$ cat src/rtl/led_pwm_regfile_pkg.sv
// Shared definitions for the LED PWM register file: register addresses,
// CTRL bit positions, phase width and the fade step helper.
package led_pwm_regfile_pkg;

  localparam int unsigned PHASE_W = 8;

  localparam logic [7:0] ADDR_RSVD     = 8'h00;
  localparam logic [7:0] ADDR_CTRL     = 8'h01;
  localparam logic [7:0] ADDR_PRESCALE = 8'h02;

  localparam int unsigned CTRL_EN   = 0;
  localparam int unsigned CTRL_INV  = 1;
  localparam int unsigned CTRL_FADE = 2;

  typedef logic [PHASE_W-1:0] phase_t;

  // One linear fade step of the active duty toward the target duty.
  function automatic phase_t fade_step(input phase_t active, input phase_t target);
    phase_t r;
    r = active;
    if (active < target) begin
      r = active + phase_t'(1);
    end else if (active > target) begin
      r = active - phase_t'(1);
    end
    return r;
  endfunction

endpackage

$ cat src/rtl/led_pwm_regfile_pwm_channel.sv
// One PWM channel: target/active duty registers, period-aligned fade
// stepper, phase comparator and registered LED output.
module pwm_channel
  import led_pwm_regfile_pkg::*;
(
  input  logic         clk,
  input  logic         reset,
  input  logic         wr_en,
  input  logic [7:0]   wr_data,
  input  logic         en,
  input  logic         inv,
  input  logic         fade,
  input  logic         period_start,
  input  phase_t       phase,
  output logic         led
);

  phase_t target_q;
  phase_t active_q;

  // Target duty as written over SPI.
  always_ff @(posedge clk or negedge reset) begin
    if (!reset) begin
      target_q <= '0;
    end else if (wr_en) begin
      target_q <= wr_data;
    end
  end

  // Active duty only moves on a period boundary, or tracks target while disabled.
  // A write landing on the boundary cycle is not seen here until the next one.
  always_ff @(posedge clk or negedge reset) begin
    if (!reset) begin
      active_q <= '0;
    end else if (!en) begin
      active_q <= target_q;
    end else if (period_start) begin
      active_q <= fade ? fade_step(active_q, target_q) : target_q;
    end
  end

  // Registered comparator output with optional polarity inversion.
  always_ff @(posedge clk or negedge reset) begin
    if (!reset) begin
      led <= 1'b0;
    end else begin
      led <= (en & (phase < active_q)) ^ inv;
    end
  end

endmodule

$ cat src/rtl/led_pwm_regfile.sv
// LED PWM register file: captures byte writes from the SPI slave on the
// rising edge of data_ready_in, holds CTRL/PRESCALE/duty registers and runs
// the shared prescaler and 8-bit phase counter for all channels.
module led_pwm_regfile
  import led_pwm_regfile_pkg::*;
#(
  parameter int unsigned NUM_CH       = 3,
  parameter logic [7:0]  DUTY_BASE    = 8'h03,
  parameter logic [7:0]  PRESCALE_RST = 8'd0
)
(
  input  logic              clk,
  input  logic              reset,
  input  logic [7:0]        address_in,
  input  logic [7:0]        data_in,
  input  logic              data_ready_in,
  output logic [NUM_CH-1:0] led_out,
  output logic              period_start,
  output logic              enabled
);

  logic       rdy_q;
  logic       wr_stb;
  logic [2:0] ctrl_q;
  logic [7:0] prescale_q;
  logic [7:0] pre_cnt_q;
  phase_t     phase_q;
  logic       en;
  logic       inv;
  logic       fade;
  logic       tick;

  // Previous data_ready level; resets high so a level held through reset never writes.
  always_ff @(posedge clk or negedge reset) begin
    if (!reset) begin
      rdy_q <= 1'b1;
    end else begin
      rdy_q <= data_ready_in;
    end
  end

  assign wr_stb = data_ready_in & ~rdy_q;

  // CTRL and PRESCALE register writes; reserved and unmapped addresses fall through.
  always_ff @(posedge clk or negedge reset) begin
    if (!reset) begin
      ctrl_q     <= '0;
      prescale_q <= PRESCALE_RST;
    end else if (wr_stb) begin
      if (address_in == ADDR_CTRL) begin
        ctrl_q <= data_in[2:0];
      end
      if (address_in == ADDR_PRESCALE) begin
        prescale_q <= data_in;
      end
    end
  end

  assign en           = ctrl_q[CTRL_EN];
  assign inv          = ctrl_q[CTRL_INV];
  assign fade         = ctrl_q[CTRL_FADE];
  assign enabled      = en;
  assign tick         = en & (pre_cnt_q == prescale_q);
  assign period_start = tick & (phase_q == '1);

  // Prescaler 0..PRESCALE; a count already past a newly lowered PRESCALE restarts at 0.
  always_ff @(posedge clk or negedge reset) begin
    if (!reset) begin
      pre_cnt_q <= '0;
    end else if (!en || (pre_cnt_q >= prescale_q)) begin
      pre_cnt_q <= '0;
    end else begin
      pre_cnt_q <= pre_cnt_q + 8'd1;
    end
  end

  // Phase counter advances once per tick and wraps naturally at 255.
  always_ff @(posedge clk or negedge reset) begin
    if (!reset) begin
      phase_q <= '0;
    end else if (!en) begin
      phase_q <= '0;
    end else if (tick) begin
      phase_q <= phase_q + phase_t'(1);
    end
  end

  for (genvar g = 0; g < NUM_CH; g++) begin : g_ch
    localparam logic [7:0] CH_ADDR = 8'(DUTY_BASE + g);

    pwm_channel u_ch (
      .clk          (clk),
      .reset        (reset),
      .wr_en        (wr_stb && (address_in == CH_ADDR)),
      .wr_data      (data_in),
      .en           (en),
      .inv          (inv),
      .fade         (fade),
      .period_start (period_start),
      .phase        (phase_q),
      .led          (led_out[g])
    );
  end

endmodule

$ cat config.mk
export PLATFORM = ihp-sg13g2
export DESIGN_NAME = led_pwm_regfile
export DESIGN_NICKNAME = d
export VERILOG_FILES = /design/src/rtl/led_pwm_regfile_pkg.sv /design/src/rtl/led_pwm_regfile_pwm_channel.sv /design/src/rtl/led_pwm_regfile.sv
export SDC_FILE = /design/constraint.sdc
export NUM_CORES = 1
export LEC_CHECK = 0
export BUFFER_PORTS_ARGS = -buffer_cell sg13g2_buf_2
export CORE_UTILIZATION = 50
export DETAILED_ROUTE_END_ITERATION = 6
export GPL_TIMING_DRIVEN = 0
export PLACE_DENSITY = 0.75
export SETUP_SLACK_MARGIN = 0.15
export SYNTH_ARGS = -nofsm -noshare
export SYNTH_HDL_FRONTEND = slang
export SYNTH_SLANG_ARGS = --single-unit
$ cat constraint.sdc
create_clock -name clk -period 4.32 [get_ports clk]
set_input_delay 0.432 -clock clk [delete_from_list [all_inputs] [get_ports clk]]
set_output_delay 0.432 -clock clk [all_outputs]
set_load 0.01 [all_outputs]
==> results.json, run 1 <==
{
  "floorplan.io_pins": 24,
  "arrival_time_worst_endpoint_ps": 1600,
  "drcViolationCount": 0,
  "cp_data_required_time_ps": 3890,
  "worst_slew_pin_slew_ps": 325,
  "postRouteWirelength_um": 22600,
  "rsz0062_at_grt": "false",
  "max_cap_viol_count": 0,
  "fillers": 1076,
  "drt-metal2-wl_um": 11100,
  "die_height_um": 179,
  "finalSetupTns_ps": 0,
  "upper_clock_frequency_limit_mhz": 492,
  "wire_per_inst_um": 28.9,
  "seq_area_frac_synth_pct": 37.4,
  "final_net_count": 803,
  "post-route-min-period_ps": 2030,
  "start_util_pct": 51.6,
  "insertion_delay_ps": 300,
  "power.total_mw": 2.13,
  "holdBufCountCts": 0,
  "finalSetupViolations": 0,
  "synthCells": 703,
  "clock_tree.htree_level_count": 4,
  "globalplace.congestion": 0.525,
  "dr_total_vias": 5483,
  "status": "complete, but fails checks",
  "synthesized_nets": 722,
  "detailedRoute.firstPassIterationCount": 5,
  "slew_violations": 0,
  "cpMaxStageDelayCell": "or4_1",
  "timing.hold.worst.start": "data_ready_in",
  "worst_setup_path_start_kind": "flop",
  "initial_antenna_violation_count": 0,
  "die_x_um": 179,
  "clockRootBuffer": "buf_8",
  "r2r_slack_ps": 2330,
  "metal4_wirelength_um": 1680,
  "placement_rows": 37,
  "grtUsageTotal_pct": 9.90,
  "finalClockSkew_ps": 10.5,
  "crit_path_max_fanout": 8,
  "antenna_cells_inserted": 0,
  "grt_pass1_wl_um": 35900,
  "postCtsSetupRepairBufs": 0,
  "numPlacedInstances": 765,
  "proportion_of_layout_cells_with_a_drive_suffix_above_1_pct": 8.17,
  "path_cells": "xor2_1, nor4_2, buf_8, nand4_1, or4_1, buf_4, inv_1, buf_2",
  "netlist_area_mm2": 0.0104,
  "metal3WireLength_um": 9820,
  "min_period_over_period_pct": 47.1,
  "yosysWarningCount": 1,
  "die_area_mm2": 0.0320,
  "drv_fanout": 1,
  "area.growth.synth_to_final_pct": 12.0,
  "hold_depth": 2,
  "detail-route-antenna-nets": 0,
  "number_of_tap_cells_inserted": 0,
  "buffer_ports.inserted": 23,
  "critical_path_class": "flop to primary output",
  "hpwl_after_dpl_um": 17100,
  "hold_violations": 0,
  "critical-path-max-stage-delay_ps": 230,
  "top_routing_layer_in_use": "Metal5",
  "cts-resized-gates": 0,
  "synth_cell_types": 32,
  "sequential_cell_area_mm2": 0.00387,
  "postSynthRegisterBits": 79,
  "drt_iter0_drcs": 447,
  "numCtsBuffers": 17,
  "relSlewSlack_pct": 87.0,
  "r2r_worst_path_depth": 12,
  "synth.avg_cell_area_um2": 14.7,
  "whs_endpoint": "rdy_q",
  "p_leak_nw": 601,
  "r2r_start": "pre_cnt_q[7]",
  "multi_input_area_mm2": 0.00558,
  "overflow": 0,
  "regToRegEndpoint": "g_ch[1].u_ch.active_q[5]",
  "worstHoldPathType": "primary input to flop",
  "powerDensity_mw_per_mm2": 183,
  "failed_checks": "max-fanout violations",
  "irDropWorstVdd_mv": 3.09,
  "grt_pass1_vias": 5343,
  "cts.path.max_buffers": 2,
  "timing.critical_path.to_type": "primary output",
  "grt_start_max_net_pins": 17,
  "core-area_mm2": 0.0201,
  "cts_tree": "built",
  "final_cell_count_no_fill": 783,
  "clock-sinks": 79,
  "via_per_inst": 7.00,
  "clk_pin_slew_worst_paths_ps": 30
}
[cells in the mapped netlist]
cell type | n | share of area, %
nand2b_1 | 29 | 2.5
mux2_1 | 46 | 8.1
buf_8 | 6 | 1.4
and3_1 | 7 | 0.86
xor2_1 | 14 | 2.0
a221oi_1 | 18 | 2.5
nor4_1 | 10 | 1.1
nand2_1 | 50 | 3.5
o21ai_1 | 43 | 3.8
nor2_1 | 65 | 4.6
and4_1 | 8 | 1.1
nand3_1 | 22 | 1.9
or3_1 | 2 | 0.25
a21oi_1 | 33 | 2.9
nand2_2 | 1 | 0.11
dfrbpq_1 | 79 | 37
buf_4 | 4 | 0.56
xnor2_1 | 21 | 2.9
nand3b_1 | 8 | 0.98
inv_1 | 39 | 2.0
buf_16 | 2 | 0.88
nor3_1 | 18 | 1.6
nor2b_1 | 27 | 2.4
nand4_1 | 16 | 1.7
buf_2 | 7 | 0.61
buf_1 | 47 | 3.3
and2_1 | 15 | 1.3
or2_1 | 6 | 0.53
a21o_1 | 25 | 3.1
nor4_2 | 4 | 0.84
a22oi_1 | 25 | 2.6
or4_1 | 6 | 0.84
[layout make-up]
cell class | count | area share (%)
buffer | 66 | 5.99
clock buffer | 17 | 6.46
clock inverter | 1 | 0.0469
inverter | 39 | 1.83
multi-input combinational | 519 | 48.1
sequential | 79 | 33.4
timing repair buffer | 62 | 4.24
[worst max-delay path by stage]
stage / start / end / slack (ps)
2_1_floorplan: pre_cnt_q[7] / g_ch[0].u_ch.active_q[7] / 2800
5_1_grt: pre_cnt_q[7] / period_start / 2120
3_5_place_dp: pre_cnt_q[7] / g_ch[1].u_ch.active_q[5] / 2370
4_1_cts: pre_cnt_q[7] / period_start / 2240
6_report: pre_cnt_q[7] / period_start / 2290
3_3_place_gp: pre_cnt_q[7] / period_start / 2610
[worst max-delay path: cells and delay by family, from the launching register on]
kind | cells | cell delay, ps
simple gates | 3 | 580
buf+inv | 4 | 390
flops | 1 | 210
xor+xnor | 1 | 120
[kinds of logic after synthesis]
logic type | Yosys count | share of synthesized area (%)
buf+inv | 105 | 8.76
compound gates | 144 | 14.9
mux | 46 | 8.06
simple gates | 294 | 26.0
xor+xnor | 35 | 4.91
flops | 79 | 37.4
[metrics by stage]
step	worst slack [ps]	instance area (um2)	hold WS, ps	utilization (%)
6_report	2290	11600	262	57.8
5_1_grt	2120	11600	249	57.8
4_1_cts	2240	11600	238	57.8
3_5_place_dp	2370	10800	327	54.0
3_3_place_gp	2610	10600	317	52.6
2_1_floorplan	2800	10400	299	-
[cell usage in the layout, fill, tap and decap left out]
cell	count
nand2_1	50
nor4_2	4
buf_2	30
a22oi_1	25
nor2_1	65
nand2_2	1
a21o_1	25
and4_1	8
or4_1	6
a221oi_1	18
nand3b_1	8
and2_1	15
buf_8	7
nand2b_1	29
nor3_1	18
and3_1	7
nor2b_1	27
buf_1	86
or3_1	2
a21oi_1	33
inv_1	40
nand3_1	22
dfrbpq_1	79
xnor2_1	21
xor2_1	14
nand4_1	16
buf_16	18
nor4_1	10
mux2_1	46
o21ai_1	43
buf_4	4
or2_1	6
[per-layer routing]
layer / up-vias / GRT usage (%)
Metal2: 2515 / 24.4
Metal3: 287 / 15.3
Metal1: 2675 / -
Metal5: - / 0
Metal4: 6 / 0.901
[sequential cells by signal (all words and copies together) (netlist names)]
register,flops
prescale_q,8
ctrl_q,3
g_ch.u_ch.target_q,24
g_ch.u_ch.led,3
rdy_q,1
phase_q,8
pre_cnt_q,8
g_ch.u_ch.active_q,24
[power breakdown]
group	internal, mW	total [mW]	switching [mW]
Sequential	1.02	1.03	0.0104
Clock	0.554	0.802	0.247
Combinational	0.126	0.291	0.166
Total	1.70	2.13	0.423
Note: power is estimated with default switching activity, not from simulation.
==> run 2: changes to the inputs <==
--- a/config.mk
+++ b/config.mk
@@ -5,11 +5,12 @@
 export SDC_FILE = /design/constraint.sdc
 export NUM_CORES = 1
 export LEC_CHECK = 0
+export ABC_AREA = 1
 export BUFFER_PORTS_ARGS = -buffer_cell sg13g2_buf_2
 export CORE_UTILIZATION = 50
 export DETAILED_ROUTE_END_ITERATION = 6
 export GPL_TIMING_DRIVEN = 0
-export PLACE_DENSITY = 0.75
+export PLACE_DENSITY = 0.78
 export SETUP_SLACK_MARGIN = 0.15
 export SYNTH_ARGS = -nofsm -noshare
 export SYNTH_HDL_FRONTEND = slang
==> constraint.sdc (replaced) <==
create_clock -name clk -period 1.7 [get_ports clk]
set_input_delay 0.17 -clock clk [delete_from_list [all_inputs] [get_ports clk]]
set_output_delay 0.17 -clock clk [all_outputs]
set_load 0.01 [all_outputs]
==> run 2 against run 1 <==
The run ends with max-fanout violations, negative setup slack unresolved. Via count rose by 5.0%. Hold slack got worse by 130 ps. Global-route usage rose by 0.53 points. Non-clock buffer count increased by 59. Wire length increased by 0.79%. First-iteration DRC count increased by 36%. Sequential share of layout area up 0.46 points. Sequential power increased to 2.5 times the previous value. Register-to-register slack got worse by 2700 ps. Critical endpoint is now phase_q[6].
==> results.json, run 2 <==
{
  "die_area_mm2": 0.0289,
  "crit_top_cell": "buf_8",
  "slew_violations": 0,
  "arrival_time_worst_endpoint_ps": 2300,
  "post_dp_cell_area_mm2": 0.00954,
  "pwr-share-seq_pct": 56.5,
  "mostFrequentLayoutCell": "nand2_1",
  "failed_checks": "max-fanout violations, negative setup slack",
  "cp-startpoint": "ctrl_q[0]",
  "worstHoldPathType": "primary input to flop",
  "synth_cell_types": 31,
  "swShare_pct": 20.9,
  "die_height_um": 170,
  "status": "complete, but fails checks",
  "post-route-min-period_ps": 2080,
  "synthesized_nets": 719,
  "netlist_area_mm2": 0.00912,
  "grtUsageTotal_pct": 10.4,
  "globalplace.congestion": 0.553,
  "clock-sinks": 79,
  "yosys_most_used_dff": "dfrbpq_1",
  "timing.hold.worst.start": "data_in[0]",
  "grt_pass1_wl_um": 34100,
  "crit_path_max_fanout": 8,
  "synth.area.top_cells": "dfrbpq_1, nand2_1, o21ai_1",
  "synth_top_area_share_pct": 42.5,
  "yosysWarningCount": 1,
  "buffer_ports.inserted": 23,
  "cts.path.max_buffers": 2,
  "core-area_mm2": 0.0178,
  "critical-path-max-stage-delay_ps": 200,
  "min_period_over_period_pct": 123,
  "critical_path_class": "flop to flop",
  "metal4_wirelength_um": 2800,
  "clockRootBuffer": "buf_4",
  "fin_worst_hold_slack_ps": 137,
  "detailedRoute.firstPassIterationCount": 5,
  "irDropWorstVdd_mv": 6.28,
  "drt-metal2-wl_um": 10900,
  "postSynthRegisterBits": 79,
  "clk_pin_slew_worst_paths_ps": 30,
  "detail-route-antenna-nets": 0,
  "powerDensity_mw_per_mm2": 399,
  "reg.largest.list": "g_ch.u_ch.active_q (24), g_ch.u_ch.target_q (24)",
  "pwr-share-comb_pct": 17.3,
  "proportion_of_layout_cells_with_a_drive_suffix_above_1_pct": 21.8,
  "overflow": 0,
  "antenna_cells_inserted": 0,
  "net-switching-power_uw": 965,
  "number_of_tap_cells_inserted": 0,
  "p_leak_nw": 477,
  "worst_setup_path_start_kind": "flop",
  "start_util_pct": 51.3,
  "intPower_mw": 3.65,
  "drcViolationCount": 0,
  "die_x_um": 170,
  "drt_iter0_drcs": 610,
  "pwr-share-clk_pct": 26.2,
  "wire_per_inst_um": 26.0,
  "r2r_start": "ctrl_q[0]",
  "cp_top_family": "buffers and inverters",
  "cpMaxStageDelayCell": "dfrbpq_2",
  "worst_slew_pin_slew_ps": 358,
  "hpwl_after_dpl_um": 14500,
  "dr_total_vias": 5755,
  "synthCells": 700,
  "post_route_cell_area_mm2": 0.0116,
  "worst_slack_ps": -385,
  "finalSetupViolations": 39,
  "synth.avg_cell_area_um2": 13.0,
  "insertion_delay_ps": 350,
  "fillers": 861,
  "numCtsBuffers": 17,
  "finalClockSkew_ps": 6.62,
  "max_cap_viol_count": 0,
  "floorplan.io_pins": 24,
  "rsz0062_at_grt": "true",
  "post_synth_most_frequent_cells": "nand2_1, inv_1, o21ai_1, dfrbpq_1, nor2_1",
  "cp_data_required_time_ps": 1920,
  "grt_pass1_vias": 5222,
  "synthDominantAreaCellType": "dfrbpq_1",
  "hold_violations": 0,
  "synth.most_common_cell": "nand2_1",
  "upper_clock_frequency_limit_mhz": 480,
  "area.growth.synth_to_final_pct": 26.8,
  "critPathBufInv": 15,
  "clock_tree.htree_level_count": 4,
  "placement_rows": 35,
  "drv_fanout": 1,
  "initial_antenna_violation_count": 0,
  "grt_start_max_net_pins": 17,
  "path_cells": "buf_8, inv_2, buf_4, a21oi_1, and3_1, nand2_2, buf_8, nor4_2, buf_1, buf_1, buf_1, buf_1, buf_1, buf_2, buf_8, buf_8, buf_8, buf_8, buf_8, o21ai_1, nor2b_1",
  "final_net_count": 898,
  "timing.critical_path.to_type": "flop",
  "relSlewSlack_pct": 85.7,
  "most-common-layout-cells": "nand2_1, buf_1, o21ai_1",
  "cts_tree": "built",
  "seq_area_frac_synth_pct": 42.5,
  "postRouteWirelength_um": 22800,
  "metal3WireLength_um": 9020,
  "via_per_inst": 6.55
}
-- run 2: timing repair --
action                                  in CTS  in global routing
setup buffers                               96                 10
endpoints found under the hold margin        1                  0
endpoints found under the setup margin      28                 39
pin swaps                                   45                 17
hold buffers                                 1                  0
resized for setup                           96                 55
-- run 2: cells by family (layout without fill, tap and decap cells) --
family          after synthesis  count (layout)  share of synthesized area [%]
compound gates              161             161                           16.6
xor+xnor                     27              27                           4.30
simple gates                314             314                           28.0
flops                        79              79                           42.5
buf+inv                     119             297                           8.66
-- run 2: stage by stage --
stage               setup WS, ps  setup TNS (ps)  util (%)  total power [mW]  cells
finish                      -385          -10240      65.0              4.61    878
global route                -479          -14660      65.0              4.77    878
CTS                         -172           -3330      63.0              4.58    868
detailed placement          -529          -10920      53.7              3.24    753
global placement            -217           -4640      52.4              3.19    723
floorplan                    159               0         -              3.08    700
-- run 2: tightest hold or removal path, cell delays in order --
cell and delay [ps]:
buf_2 60, inv_1 130, o21ai_1 90
-- run 2: power by group through the flow --
stage          logic (mW)  clock network [mW]  registers, mW
6_report            0.796                1.21           2.61
5_1_grt             0.854                1.30           2.61
4_1_cts             0.746                1.23           2.60
3_5_place_dp        0.613                   0           2.63
3_3_place_gp        0.563                   0           2.63
2_1_floorplan       0.461                   0           2.62
-- run 2: area by class of cell --
type / count / area [um2] / share of cell area (%)
multi-input cells: 502 / 4700 / 40.7
flip-flops and latches: 79 / 3910 / 33.8
clock inverters: 1 / 5.44 / 0.0471
inverters: 92 / 543 / 4.69
plain buffers: 27 / 341 / 2.95
clock buffers: 17 / 392 / 3.39
repair buffers: 160 / 1670 / 14.4
-- run 2: worst paths after layout --
path / to / slack (ps) / cells after the start
min in group asynchronous: g_ch[1].u_ch.active_q[7] / 170 / 2
max in group asynchronous: rdy_q / 950 / 4
worst max register to register: phase_q[6] / -380 / 21
worst min register to register: pre_cnt_q[0] / 290 / 1
worst max-delay path: phase_q[6] / -380 / 21
worst min-delay path: prescale_q[0] / 140 / 3
-- run 2: metal layers --
metal	track usage (%)	part of all wire, %
Metal4	1.34	12
Metal2	26.6	48
Metal5	0	0.21
Metal3	15.2	40
==> run 3: changes to the inputs <==
--- a/config.mk
+++ b/config.mk
@@ -6,11 +6,11 @@
 export NUM_CORES = 1
 export LEC_CHECK = 0
 export ABC_AREA = 1
-export BUFFER_PORTS_ARGS = -buffer_cell sg13g2_buf_2
 export CORE_UTILIZATION = 50
 export DETAILED_ROUTE_END_ITERATION = 6
+export DONT_BUFFER_PORTS = 1
 export GPL_TIMING_DRIVEN = 0
-export PLACE_DENSITY = 0.78
+export PLACE_DENSITY = 0.77
 export SETUP_SLACK_MARGIN = 0.15
 export SYNTH_ARGS = -nofsm -noshare
 export SYNTH_HDL_FRONTEND = slang
==> run 3 against run 2 <==
The run still ends with max-fanout violations, negative setup slack unresolved. Critical endpoint is now g_ch[2].u_ch.active_q[2]. Largest power group unchanged. Sequential share of layout area increased by 1.1 points. Global-route usage fell by 0.76 points. Combinational power grew 4.5%. Total power is 0.66% higher. Critical path type unchanged. Setup slack better by 210 ps.
==> results.json, run 3 (synthesis gave the netlist of run 2 again) <==
{
  "finalSetupViolations": 38,
  "start_util_pct": 51.3,
  "irDropWorstVdd_mv": 4.23,
  "max_cap_viol_count": 0,
  "rsz0062_at_grt": "true",
  "post_placement_setup_slack_ps": -610,
  "postRouteWirelength_um": 21200,
  "numCtsBuffers": 17,
  "clock_tree.htree_level_count": 4,
  "dr_total_vias": 5432,
  "proportion_of_layout_cells_with_a_drive_suffix_above_1_pct": 18.7,
  "buffer_ports.inserted": 0,
  "mostFrequentLayoutCell": "nand2_1",
  "grt_pass1_wl_um": 32000,
  "insertion_delay_ps": 340,
  "overflow": 0,
  "die_area_mm2": 0.0289,
  "grtUsageTotal_pct": 9.66,
  "p_leak_nw": 491,
  "detail-route-antenna-nets": 0,
  "status": "complete, but fails checks",
  "cts.path.max_buffers": 2,
  "power.total_mw": 4.64,
  "post_route_cell_area_mm2": 0.0112,
  "postLayoutCoreUtil_pct": 63.2,
  "drv_fanout": 1,
  "clockRootBuffer": "buf_4",
  "post-route-min-period_ps": 1870,
  "clock-sinks": 79,
  "wire_per_inst_um": 24.7,
  "slew_violations": 0,
  "die_height_um": 170,
  "via_per_inst": 6.32,
  "die_x_um": 170,
  "fillers": 872,
  "critical_path_class": "flop to flop",
  "drcViolationCount": 0,
  "cts_tree": "built",
  "final_net_count": 880,
  "worst_slack_ps": -171,
  "floorplan.io_pins": 24,
  "timing.critical_path.to_type": "flop",
  "clk_pin_slew_worst_paths_ps": 40,
  "worst_setup_path_start_kind": "flop",
  "hpwl_after_dpl_um": 13500,
  "initial_antenna_violation_count": 0,
  "cp_data_required_time_ps": 1910,
  "detailedRoute.firstPassIterationCount": 5,
  "crit_path_max_fanout": 8,
  "upper_clock_frequency_limit_mhz": 535,
  "failed_checks": "max-fanout violations, negative setup slack",
  "min_period_over_period_pct": 110,
  "core-area_mm2": 0.0178,
  "reg.largest.list": "g_ch.u_ch.active_q (24), g_ch.u_ch.target_q (24)",
  "arrival_time_worst_endpoint_ps": 2080,
  "worstHoldPathType": "primary input to flop",
  "powerDensity_mw_per_mm2": 413,
  "area.growth.synth_to_final_pct": 23.2,
  "grt_start_max_net_pins": 48,
  "hold_violations": 0,
  "drt_iter0_drcs": 407,
  "finalClockSkew_ps": 9.86,
  "relSlewSlack_pct": 89.4,
  "grt_pass1_vias": 4982,
  "antenna_cells_inserted": 0,
  "globalplace.congestion": 0.554,
  "placement_rows": 35,
  "most-common-layout-cells": "nand2_1, buf_1, o21ai_1",
  "number_of_tap_cells_inserted": 0,
  "post_dp_cell_area_mm2": 0.00924,
  "worst_slew_pin_slew_ps": 267
}
[run 3: cell types whose count changed in the layout (fill, tap and decap cells not counted), moves of 8 or more]
cell   delta
buf_8     -8
buf_2    -29
buf_1    +20
inv_2    +10
inv_1     -9
[run 3: power by group]
part / total [mW] / switching (mW) / internal (mW)
Clock: 1.20 / 0.492 / 0.711
Sequential: 2.61 / 0.0293 / 2.58
Combinational: 0.832 / 0.447 / 0.384
Total: 4.64 / 0.968 / 3.67
[run 3: per-layer routing]
metal,wire length [um],vias up,GRT usage [%]
Metal5,11,-,0
Metal4,1740,4,0.678
Metal3,9330,290,15.1
Metal2,10100,2480,23.9
Metal1,-,2658,-
[run 3: repair_timing]
item / in CTS / in global routing
gates resized for setup: 107 / 33
setup buffers: 89 / 20
endpoints found under the setup margin: 29 / 39
pin swaps: 54 / 35
endpoints found under the hold margin: 48 / 0
hold buffers: 3 / 0
[run 3: final cells by class]
cell class | instances | area, um2 | area share (%)
repair buffers | 142 | 1350 | 12.0
plain buffers | 27 | 341 | 3.04
inverters | 92 | 555 | 4.94
flip-flops and latches | 79 | 3920 | 34.9
clock inverters | 1 | 5.44 | 0.0485
clock buffers | 17 | 392 | 3.49
multi-input cells | 502 | 4670 | 41.6
[run 3: worst max-delay path, stage by stage (launching register included)]
cell	delay [ps]
dfrbpq_2	220
inv_2	70
nand2_1	60
nand2_1	70
o21ai_1	140
nand2_2	120
nand2_2	60
buf_8	80
buf_8	80
xnor2_1	130
nor2_2	70
buf_1	80
buf_1	60
buf_1	70
buf_1	60
buf_1	60
buf_1	60
nor3_1	100
a21oi_1	60
o21ai_1	100
[run 3: worst paths after layout]
check / start / to / slack (ps) / cells after the start
worst min-delay path: data_in[7] / g_ch[2].u_ch.target_q[7] / 70 / 2
worst max-delay path: g_ch[2].u_ch.active_q[6] / g_ch[2].u_ch.active_q[2] / -170 / 19
worst max register to register: g_ch[2].u_ch.active_q[6] / g_ch[2].u_ch.active_q[2] / -170 / 19
min in group asynchronous: reset / g_ch[1].u_ch.active_q[7] / 490 / 2
max in group asynchronous: reset / phase_q[0] / 580 / 4
worst min register to register: prescale_q[0] / prescale_q[0] / 300 / 2
[run 3: stage by stage]
stage / setup TNS (ps) / hold slack, ps / std cells
5_1_grt: -9140 / 55.8 / 860
6_report: -4400 / 70.0 / 860
4_1_cts: -1870 / 69.2 / 827
2_1_floorplan: 0 / 230 / 700
3_5_place_dp: -12720 / 237 / 717
3_3_place_gp: -6330 / 235 / 700
